`src/rtl/booth_pkg.sv`:
```
// Shared types and constants for the Booth multiplier issue stage.
package booth_pkg;

  typedef enum logic [2:0] {
    IDLE,
    START,
    BLANK,
    WAIT,
    RESP
  } seq_state_t;

  localparam int BLANK_CYCLES  = 2;
  localparam int DEFAULT_WIDTH = 16;

endpackage

```
`src/rtl/booth_job_sequencer_if.sv`:
```
// Operand, core and result channels of booth_job_sequencer.
// The slave modport is the sequencer's view; master is the surrounding environment.
interface booth_job_sequencer_if import booth_pkg::*; #(
  parameter int WIDTH = DEFAULT_WIDTH
);

  logic                 in_valid;
  logic                 in_ready;
  logic [WIDTH-1:0]     in_m;
  logic [WIDTH-1:0]     in_q;
  logic                 core_start;
  logic [WIDTH-1:0]     core_m;
  logic [WIDTH-1:0]     core_q;
  logic                 core_done;
  logic [2*WIDTH-1:0]   core_product;
  logic                 out_valid;
  logic                 out_ready;
  logic [2*WIDTH-1:0]   out_product;
  logic                 out_err;

  modport slave (
    input  in_valid, in_m, in_q, core_done, core_product, out_ready,
    output in_ready, core_start, core_m, core_q, out_valid, out_product, out_err
  );

  modport master (
    output in_valid, in_m, in_q, core_done, core_product, out_ready,
    input  in_ready, core_start, core_m, core_q, out_valid, out_product, out_err
  );

endinterface

```
`src/rtl/booth_seq_timer.sv`:
```
// WAIT-state timeout counter: expired flags the last permitted cycle without
// core_done, so the abort lands exactly TIMEOUT cycles after WAIT entry.
module booth_seq_timer #(
  parameter int TIMEOUT = 64
) (
  input  logic clk,
  input  logic rst_n,
  input  logic clear,
  input  logic enable,
  output logic expired
);

  localparam int CW = $clog2(TIMEOUT + 1);

  logic [CW-1:0] count;

  always_ff @(posedge clk or negedge rst_n) begin
    if (!rst_n) begin
      count <= '0;
    end else if (clear) begin
      count <= '0;
    end else if (enable) begin
      count <= count + CW'(1);
    end
  end

  assign expired = enable && (count == CW'(TIMEOUT - 1));

endmodule

```
`src/rtl/booth_job_sequencer.sv`:
```
// Issue stage for the radix-2 Booth core: one job in flight, start pulse,
// stale-done blanking and result hold. BOOTH_SEQ_TIMEOUT_EN adds a WAIT abort.
module booth_job_sequencer import booth_pkg::*; #(
  parameter int WIDTH   = DEFAULT_WIDTH,
  parameter int TIMEOUT = 64
) (
  input  logic                   clk,
  input  logic                   rst_n,
  booth_job_sequencer_if.slave   bus,
  output logic                   busy
);

  seq_state_t          state, next_state;
  logic [1:0]          blank_cnt;
  logic [WIDTH-1:0]    m_q, q_q;
  logic [2*WIDTH-1:0]  product_q;
  logic                accept, capture, timed_out;

  assign accept  = (state == IDLE) && bus.in_valid;
  assign capture = (state == WAIT) && bus.core_done;

`ifdef BOOTH_SEQ_TIMEOUT_EN
  logic timer_expired;
  logic err_q;

  booth_seq_timer #(.TIMEOUT(TIMEOUT)) u_timer (
    .clk     (clk),
    .rst_n   (rst_n),
    .clear   (state != WAIT),
    .enable  ((state == WAIT) && !bus.core_done),
    .expired (timer_expired)
  );

  assign timed_out = timer_expired;

  always_ff @(posedge clk or negedge rst_n) begin
    if (!rst_n) begin
      err_q <= 1'b0;
    end else if (capture) begin
      err_q <= 1'b0;
    end else if (timed_out) begin
      err_q <= 1'b1;
    end
  end

  assign bus.out_err = err_q;
`else
  logic unused_timeout;
  assign unused_timeout = ^TIMEOUT;
  assign timed_out      = 1'b0;
  assign bus.out_err    = 1'b0;
`endif

  always_ff @(posedge clk or negedge rst_n) begin
    if (!rst_n) begin
      state <= IDLE;
    end else begin
      state <= next_state;
    end
  end

  // core_done is ignored through BLANK because it may still be high from the previous job.
  always_comb begin
    next_state = state;
    case (state)
      IDLE:  if (bus.in_valid) next_state = START;
      START: next_state = BLANK;
      BLANK: if (blank_cnt == 2'(BLANK_CYCLES - 1)) next_state = WAIT;
      WAIT:  if (bus.core_done || timed_out) next_state = RESP;
      RESP:  if (bus.out_ready) next_state = IDLE;
      default: next_state = IDLE;
    endcase
  end

  always_ff @(posedge clk or negedge rst_n) begin
    if (!rst_n) begin
      blank_cnt <= '0;
    end else if (state == START) begin
      blank_cnt <= '0;
    end else if (state == BLANK) begin
      blank_cnt <= blank_cnt + 2'd1;
    end
  end

  always_ff @(posedge clk or negedge rst_n) begin
    if (!rst_n) begin
      m_q       <= '0;
      q_q       <= '0;
      product_q <= '0;
    end else begin
      if (accept) begin
        m_q <= bus.in_m;
        q_q <= bus.in_q;
      end
      if (capture) begin
        product_q <= bus.core_product;
      end else if (timed_out) begin
        product_q <= '0;
      end
    end
  end

  // in_ready is held low while reset is asserted, not just by the IDLE decode.
  assign bus.in_ready    = rst_n && (state == IDLE);
  assign bus.core_start  = (state == START);
  assign bus.out_valid   = (state == RESP);
  assign bus.core_m      = m_q;
  assign bus.core_q      = q_q;
  assign bus.out_product = product_q;
  assign busy            = (state != IDLE);

endmodule

```
`src/flat_wrapper.sv`:
```
// flat-port wrapper written by rule: the top's interface ports become plain ports
module booth_job_sequencer_flat import booth_pkg::*;
#(
  parameter int WIDTH   = DEFAULT_WIDTH,
  parameter int TIMEOUT = 64
)
  (clk, rst_n, busy, bus_in_valid, bus_in_m, bus_in_q, bus_core_done, bus_core_product, bus_out_ready, bus_in_ready, bus_core_start, bus_core_m, bus_core_q, bus_out_valid, bus_out_product, bus_out_err);
  booth_job_sequencer_if #(.WIDTH(WIDTH)) bus_i ();
  input  logic clk;
  input  logic rst_n;
  output logic busy;
  input wire logic [$bits(bus_i.in_valid)-1:0] bus_in_valid;
  input wire logic [$bits(bus_i.in_m)-1:0] bus_in_m;
  input wire logic [$bits(bus_i.in_q)-1:0] bus_in_q;
  input wire logic [$bits(bus_i.core_done)-1:0] bus_core_done;
  input wire logic [$bits(bus_i.core_product)-1:0] bus_core_product;
  input wire logic [$bits(bus_i.out_ready)-1:0] bus_out_ready;
  output wire logic [$bits(bus_i.in_ready)-1:0] bus_in_ready;
  output wire logic [$bits(bus_i.core_start)-1:0] bus_core_start;
  output wire logic [$bits(bus_i.core_m)-1:0] bus_core_m;
  output wire logic [$bits(bus_i.core_q)-1:0] bus_core_q;
  output wire logic [$bits(bus_i.out_valid)-1:0] bus_out_valid;
  output wire logic [$bits(bus_i.out_product)-1:0] bus_out_product;
  output wire logic [$bits(bus_i.out_err)-1:0] bus_out_err;
  assign bus_i.in_valid = bus_in_valid;
  assign bus_i.in_m = bus_in_m;
  assign bus_i.in_q = bus_in_q;
  assign bus_i.core_done = bus_core_done;
  assign bus_i.core_product = bus_core_product;
  assign bus_i.out_ready = bus_out_ready;
  assign bus_in_ready = bus_i.in_ready;
  assign bus_core_start = bus_i.core_start;
  assign bus_core_m = bus_i.core_m;
  assign bus_core_q = bus_i.core_q;
  assign bus_out_valid = bus_i.out_valid;
  assign bus_out_product = bus_i.out_product;
  assign bus_out_err = bus_i.out_err;
  booth_job_sequencer #(.WIDTH(WIDTH), .TIMEOUT(TIMEOUT)) u_core (.clk(clk), .rst_n(rst_n), .bus(bus_i), .busy(busy));
endmodule
```
`config.mk`:
```
export PLATFORM = asap7
export DESIGN_NAME = booth_job_sequencer_flat
export DESIGN_NICKNAME = d
export VERILOG_FILES = /design/src/rtl/booth_pkg.sv /design/src/rtl/booth_job_sequencer_if.sv /design/src/rtl/booth_seq_timer.sv /design/src/rtl/booth_job_sequencer.sv /design/src/flat_wrapper.sv
export SDC_FILE = /design/constraint.sdc
export NUM_CORES = 1
export LEC_CHECK = 0
export BUFFER_PORTS_ARGS = -buffer_cell BUFx2_ASAP7_75t_R
export CORE_ASPECT_RATIO = 1.2
export CORE_MARGIN = 1
export CORE_UTILIZATION = 50
export CORNER = BC
export DETAILED_ROUTE_END_ITERATION = 10
export GPL_TIMING_DRIVEN = 0
export HOLD_SLACK_MARGIN = 12.0
export PLACE_DENSITY = 0.81
export SYNTH_ARGS = -nofsm -noshare
export SYNTH_HDL_FRONTEND = slang
export SYNTH_HIERARCHICAL = 1
export SYNTH_MINIMUM_KEEP_SIZE = 0
export SYNTH_SLANG_ARGS = --single-unit
```
`constraint.sdc`:
```
# times in ps, capacitances in fF
create_clock -name clk -period 211 [get_ports clk]
set_input_delay 21.1 -clock clk [delete_from_list [all_inputs] [get_ports clk]]
set_output_delay 21.1 -clock clk [all_outputs]
set_load 2 [all_outputs]
```
; ---- Word-level counts from Yosys, hierarchy flattened
; Index checks and enable logic that the tools add are counted.
[word_totals]
reg_bits = 69
output_inout_bits = 69
wordCells = 30
[classes]
add_sub_neg = 1
n_eq_ne = 9
muxes = 8
n_reduce_logical = 7
[op_table]
columns = operator, n
row1 = $mux 32, 1
row2 = $pmux 3 s5, 1
row3 = $mux 3, 4
row4 = $eq 3x2->1 const B, 2
row5 = $ne 2x2->1 const B, 3
row6 = $mux 2, 2
row7 = $reduce_and 4->1, 1
row8 = $eq 3x1->1 const B, 1
row9 = $eq 3x3->1 const B, 1
row10 = $logic_and 1x1->1, 3
row11 = $logic_not 3->1, 1
row12 = $reduce_bool 3->1, 1
row13 = $add 2x1->2 const B, 1
row14 = $eq 2x1->1 const B, 1
row15 = $ne 2x1->1 const B, 1
row16 = $reduce_bool 2->1, 1

; ---- Logic depth before layout (Yosys ltp)
; Gate-level depths: netlist (run 1).
[depth]
word_depth = 3
depth_mapped = 7
mapped_depth_nobuf = 4

; ---- Worst setup path after synthesis (run 1)
; Ideal clock, no wire load.
[synth_timing]
kind = reg2reg
from = register u_core.state[1]
to = register u_core.m_q[0] (netlist: u_core/bus.core_m[0])
t_arrival_ps = 146.6
path_slack_ps = 49.7
stages_incl_launch_ff = 7
n_path_buf = 3
synth_period_minus_slack_ps = 161.3
path_cell_list = DFFASRHQNx1 > BUFx6f > AND3x2 > AND2x4 > BUFx12f > BUFx3 > AO21x2
[synth_between]
elab_chain_len = 2
[synth_rtl]
columns = item, line_no
row1 = start: declaration, booth_job_sequencer.sv:13  ; seq_state_t state, next_state;
row2 = start signal: assignment, booth_job_sequencer.sv:58  ; state <= next_state;
row3 = $logic_not 3->1, booth_job_sequencer.sv:19  ; assign accept = (state == IDLE) && bus.in_valid;
row4 = $logic_and 1x1->1, booth_job_sequencer.sv:19
row5 = end signal: assignment, booth_job_sequencer.sv:92  ; m_q <= bus.in_m;
row6 = end: declaration, booth_job_sequencer.sv:15  ; logic [WIDTH-1:0] m_q, q_q;
; No other way between the ends.
; A chain may end at the register's enable or synchronous reset.

; ---- Worst setup path in the final report (run 1)
[layout_timing]
from = register u_core.state[2]
to = register u_core.q_q[0] (netlist: u_core/bus.core_q[0])
[layout_between]
elab_chain_len = 2
[layout_rtl]
columns = item, line_no
row1 = $logic_not 3->1, booth_job_sequencer.sv:19
row2 = $logic_and 1x1->1, booth_job_sequencer.sv:19
row3 = end signal: assignment, booth_job_sequencer.sv:93  ; q_q <= bus.in_q;
row4 = end: declaration, booth_job_sequencer.sv:15
; No other way between the ends.

==> results by group, run 1 <==
Run status
  – Status: finished, final reports clean

Cells and area
  – Area growth, synth to finish: 67.8%
  – ANT cells: 0
  – Share of post-route cells with drive strength above 1: 55.4%
  – Final #Nets: 798
  – Register area: 26.2 µm²
  – Filler Cell Count: 306
  – Multi-input logic area: 14.0 µm²

Hold path
  – Worst Hold Class: input port to asynchronous set/reset pin

STA
  – Min Tclk post-route: 193 ps
  – Final setup viols: 0
  – Worst Skew: 3.35 ps
  – Final Hold Fails: 0
  – RSZ-0062 raised after global routing: no
  – Final Max Slew Viols: 0
  – Setup TNS: 0 ps
  – Final critical-path setup slack: 18.2 ps
  – F_max: 5190 MHz
  – Final period utilization: 91.4%
  – Least-Margin Pin Slew: 166 ps
  – Max-Slew Margin vs Limit: 48.2%

Run
  – Max-cap viol count: 0

Global routing
  – Largest net degree at the start of global routing: 71
  – Gr ovfl total: 0
  – GRT Total Usage: 11.0%
  – Global-route wire length before repair: 1860 µm
  – Number of global-route vias before repair: 4,081

Critical path
  – Slowest cell on crit path: DFFASRHQNx1
  – Crit path buf inv count: 4
  – Crit path DAT: 225 ps
  – Crit path cell chain: BUFx4f -> AND3x2 -> AND2x4 -> BUFx12f -> BUFx3 -> AO21x2 -> BUFx2
  – Endpoint class of the critical path: flip-flop
  – Largest stage delay, worst path: 45 ps
  – Setup CP Type: flip-flop to flip-flop
  – Worst Path Max Fanout: 10
  – Element type at the critical path start: flip-flop
  – Top Family by Delay on Critical Path: buffers and inverters
  – Critical Path RT: 243 ps

Routing
  – DRT Wirelength: 1320 µm
  – Initial DRC Count: 93
  – DR vias/cell: 5.46
  – Routed Antenna Nets: 0
  – Wire length per cell: 1.63 µm
  – Drt drc: 0
  – Drt pass-1 iters: 4
  – Total vias in the final route: 4,420

Clocking
  – Max clock buf depth: 2
  – H-tree depth: 3
  – Later-pin clock latency in the skew report: 45 ps
  – Clock Sink Count: 69
  – Setup Fix Bufs, Post-CTS: 0
  – CTS Buf Count: 9
  – CTS clk-pin slew, worst paths: 24 ps
  – Root Driver: BUFx2
  – TritonCTS clock tree: done

Pwr
  – Worst vdd ir: 12.0 mV
  – Pleak: 37.1 nW
  – Pwr dens: 39,800 nW/µm²

Floorplan
  – Core Region: 89.2 µm²
  – Die ar.: 135 µm²
  – Initial core utilization: 51.8%
  – I/O pin count: 138
  – Die span in x: 10.8 µm
  – Rows: 38
  – Die Y: 12.5 µm

Synth
  – Synth warn: 33
  – Yosys reg bits: 69
  – Mapped Cells: 313
  – Netlist Area Pre-Place: 46.2 µm²
  – Yosys cell types: 24
  – Seq/Total Area, Yosys: 56.6%
  – Synthesized area per cell: 0.148 µm²

Place
  – Dpl hpwl: 730 µm
  – Final GP Congestion: 0.535
  – IO buf count: 136
  – DP Worst Slack: 13.7 ps
per-layer routing:
metal	routed length, µm	vias up	GRT usage [%]
M7	0	-	0
M6	0	0	0
M5	64	0	4.47
M4	171	75	5.28
M3	703	353	23.5
M2	382	2296	20.9
M1	-	1696	-
placed cells by master, fill, tap and decap left out, types with 3 or more instances in the layout:
cell type / n
NAND2x1: 3
OA21x2: 3
BUFx2: 349
NOR2x1: 65
AO21x1: 40
BUFx8: 3
INVx1: 71
AND3x1: 5
BUFx3: 7
DFFASRHQNx1: 69
BUFx6f: 3
TIEHIx1: 69
AO21x2: 28
BUFx12f: 6
what timing repair did:
action	4_1_cts	5_1_grt
resized for setup	0	1
endpoints found under the hold margin	67	74
hold buffers	123	78
endpoints found under the setup margin	0	1
registers in the layout (all words and copies together), names as in the netlist:
| register | flops |
|---|---|
| u_core/blank_cnt | 2 |
| u_core/state | 3 |
| u_core/bus.out_product | 32 |
| u_core/bus.core_m | 16 |
| u_core/bus.core_q | 16 |
cell usage after synthesis, drive strengths merged:
master | instances | area, µm²
INV | 71 | 3.11
DFFASRHQN | 69 | 26.2
AO21 | 68 | 6.36
NOR2 | 66 | 5.83
BUF | 18 | 2.80
AND3 | 6 | 0.539
NAND2 | 3 | 0.262
OA21 | 3 | 0.306
AND2 | 2 | 0.233
AND4 | 1 | 0.102
AO22 | 1 | 0.131
OR2 | 1 | 0.0875
OR3 | 1 | 0.0875
OR4 | 1 | 0.102
TIEHI | 1 | 0.0437
TIELO | 1 | 0.0437
power breakdown:
part	internal (mW)	leakage (nW)	switching [mW]	total (mW)
Combinational	0.985	28.0	0.736	1.72
Clock	0.164	1.16	0.164	0.328
Sequential	0.843	7.93	0.192	1.03
final timing paths:
| check | from | end | slack, ps | cells past startpoint |
|---|---|---|---|---|
| max in group asynchronous | rst_n | u_core/bus.core_q[3] | 148 | 3 |
| worst max register to register | u_core/state[2] | u_core/bus.core_q[0] | 18 | 7 |
| worst max-delay path | u_core/state[2] | u_core/bus.core_q[0] | 18 | 7 |
| min in group clk | bus_core_done | u_core/state[1] | 17 | 5 |
| worst min-delay path | rst_n | u_core/bus.core_q[0] | 3 | 2 |
| worst min register to register | u_core/state[2] | u_core/state[1] | 58 | 2 |
per-stage QoR:
stage	instances	utilization (%)	hold WS (ps)	instance area, µm²	power, mW
after floorplan	381	-	4.20	49.2	1.98
after global placement	593	68.7	35.9	61.3	2.36
after detailed placement	593	68.7	36.1	61.3	2.38
after CTS	731	80.5	-13.1	71.8	2.91
after global routing	809	86.9	10.7	77.5	3.18
final	809	86.9	2.89	77.5	3.08
layout make-up:
type	count	area share, %
Clock buffer	15	2.01
Multi-Input combinational cell	153	18.1
Sequential cell	69	33.7
Tap cell	76	2.86
Buffer	18	3.61
Tie cell	70	3.95
Timing Repair Buffer	337	31.7
Inverter	71	4.01
worst reg2reg max path: stages (launching register included):
cell	delay (ps)
DFFASRHQNx1	45
BUFx4f	19
AND3x2	27
AND2x4	17
BUFx12f	15
BUFx3	24
AO21x2	22
BUFx2	13
cell families after synthesis:
logic type             Yosys count  synth area share, %
AO/OA/AOI/OAI                   72                 14.7
buffers and inverters           89                 12.8
flip-flops                      69                 56.6
other                            2                0.189
AND/OR/NAND/NOR                 81                 15.7
Note: power is estimated with default switching activity, not from simulation.
==> run 2, diff against run 1 <==
--- a/config.mk
+++ b/config.mk
@@ -5,15 +5,14 @@
 export SDC_FILE = /design/constraint.sdc
 export NUM_CORES = 1
 export LEC_CHECK = 0
-export BUFFER_PORTS_ARGS = -buffer_cell BUFx2_ASAP7_75t_R
 export CORE_ASPECT_RATIO = 1.2
-export CORE_MARGIN = 1
-export CORE_UTILIZATION = 50
+export CORE_UTILIZATION = 60
 export CORNER = BC
 export DETAILED_ROUTE_END_ITERATION = 10
+export DONT_BUFFER_PORTS = 1
 export GPL_TIMING_DRIVEN = 0
 export HOLD_SLACK_MARGIN = 12.0
-export PLACE_DENSITY = 0.81
+export PLACE_DENSITY = 0.78
 export SYNTH_ARGS = -nofsm -noshare
 export SYNTH_HDL_FRONTEND = slang
 export SYNTH_HIERARCHICAL = 1
==> results by group, run 2 (synthesized netlist as in run 1, its figures left out) <==
STA
  – Least-Margin Pin Slew: 231 ps
  – Setup TNS: 0 ps
  – RSZ-0062 raised after global routing: no
  – Worst Skew: 4.23 ps
  – Worst hold slack: 0.699 ps
  – Max-Slew Margin vs Limit: 27.8%
  – Final Hold Fails: 0
  – Final setup viols: 0
  – F_max: 5150 MHz
  – Final Max Slew Viols: 0
  – Min Tclk post-route: 194 ps
  – Final period utilization: 92.1%

Cells and area
  – Share of post-route cells with drive strength above 1: 46.5%
  – Area growth, synth to finish: 48.3%
  – Max reg flops: 32
  – Filler Cell Count: 247
  – ANT cells: 0
  – Final Core Density: 91.3%
  – Multi-input logic area: 14.0 µm²
  – Final #Nets: 677
  – Commonest non-fill, non-tap cell in the layout: BUFx2
  – Most frequent cells in the layout: BUFx2, INVx1, DFFASRHQNx1, TIEHIx1, NOR2x1
  – Register area: 26.2 µm²

Routing
  – M2 Routed Length: 340 µm
  – Routed Antenna Nets: 0
  – Initial DRC Count: 89
  – Drt drc: 0
  – Total vias in the final route: 3,957
  – Drt pass-1 iters: 3
  – DRT Wirelength: 1280 µm
  – Routed wl M3: 701 µm
  – Wire length per cell: 1.87 µm
  – M4 routed WL: 148 µm
  – DR vias/cell: 5.81

Pwr
  – Internal: 1.80 mW
  – Psw: 1.04 mW
  – Seq pwr share: 36.6%
  – Comb power frac: 51.7%
  – Worst vdd ir: 9.79 mV
  – Pwr dens: 41,400 nW/µm²
  – Clk network pwr share: 11.7%
  – Sw frac: 36.6%
  – Power after layout: 2.84 mW
  – Pleak: 31.9 nW

Critical path
  – Setup CP Type: flip-flop to flip-flop
  – Crit path from: u_core/state[2]
  – CP Depth: 7
  – Element type at the critical path start: flip-flop
  – Top Family by Delay on Critical Path: buffers and inverters
  – Critical Path RT: 243 ps
  – Largest stage delay, worst path: 46 ps
  – Worst Path Max Fanout: 10
  – Slowest cell on crit path: DFFASRHQNx1
  – Reg2reg path depth: 7
  – Crit path buf inv count: 4
  – Reg2reg start: u_core/state[2]
  – FF-to-FF setup slack: 17 ps
  – Crit path DAT: 226 ps
  – Endpoint class of the critical path: flip-flop
  – Worst r2r dst: u_core/bus.core_m[13]
  – Worst setup path endpoint: u_core/bus.core_m[13]
  – Crit path cell chain: BUFx4f -> AND3x2 -> AND2x4 -> BUFx12f -> BUFx3 -> AO21x2 -> BUFx2

Clocking
  – Post-cts sizing count: 0
  – Root Driver: BUFx2
  – Clock Sink Count: 69
  – TritonCTS clock tree: done
  – Later-pin clock latency in the skew report: 45 ps
  – CTS clk-pin slew, worst paths: 25 ps
  – Max clock buf depth: 2
  – H-tree depth: 3
  – CTS Buf Count: 9

Global routing
  – GRT Total Usage: 10.1%
  – Global-route wire length before repair: 1510 µm
  – Largest net degree at the start of global routing: 70
  – Number of global-route vias before repair: 3,329
  – Gr ovfl total: 0

Hold path
  – Worst Hold Class: input port to flip-flop

Place
  – Dpl hpwl: 631 µm
  – IO buf count: 0
  – Final GP Congestion: 0.535

Floorplan
  – Die Y: 11.6 µm
  – Rows: 35
  – Die span in x: 10.0 µm
  – Initial core utilization: 61.6%
  – Core Region: 75.0 µm²
  – Die ar.: 116 µm²
  – I/O pin count: 138

Run
  – Max-cap viol count: 0

Run status
  – Status: finished, final reports clean
-- run 2: worst min path at each step --
stage                           start                    end  slack (ps)  depth (start not counted)
after floorplan                 rst_n    u_core/blank_cnt[0]           4                          0
after global placement          rst_n  u_core/bus.core_m[13]           5                          0
after detailed placement        rst_n  u_core/bus.core_m[13]           5                          0
after CTS                 bus_in_q[6]   u_core/bus.core_q[6]         -23                          1
after global routing      bus_in_m[2]   u_core/bus.core_m[2]          -2                          3
final                     bus_in_m[2]   u_core/bus.core_m[2]         0.7                          3
-- run 2: final cells by class --
class                      count  share of cell area [%]
inverter                      71                    4.53
clock buffer                  14                    2.26
multi-input combinational    153                    20.5
tie                           70                    4.47
sequential                    69                    38.2
tap                           70                    2.98
timing repair buffer         216                    23.0
buffer                        18                    4.09
-- run 2: what timing repair did --
item	in CTS	in global routing
setup buffers	0	0
hold buffers	101	115
endpoints found under the hold margin	136	67
-- run 2: power by group through the flow --
stage	registers (mW)	clock network, mW	logic [mW]
after floorplan	1.02	0	0.963
after detailed placement	1.04	0	1.04
final	1.04	0.332	1.47
after global routing	1.05	0.344	1.52
after CTS	1.02	0.329	1.30
after global placement	1.03	0	1.03
-- run 2: routing by layer --
layer  track usage [%]  vias to the layer above  part of all wire, %
M6                   0                        0                    0
M5                4.91                        0                  6.7
M1                   -                     1453                    -
M7                   0                        -                    0
M3                21.5                      406                   55
M4                3.35                       92                   12
M2                19.8                     2006                   27
-- run 2: per-stage QoR --
stage          cell area [µm²]  setup WS, ps  std cells
2_1_floorplan             49.2          49.7        381
3_3_place_gp              51.2          42.7        451
3_5_place_dp              51.2          40.4        451
4_1_cts                   60.1          25.1        566
5_1_grt                   68.5          15.8        681
6_report                  68.5          16.7        681
-- run 2: tightest hold or removal path, cell delays in order --
cell and delay (ps):
BUFx2 10, AO21x2 16, BUFx2 12
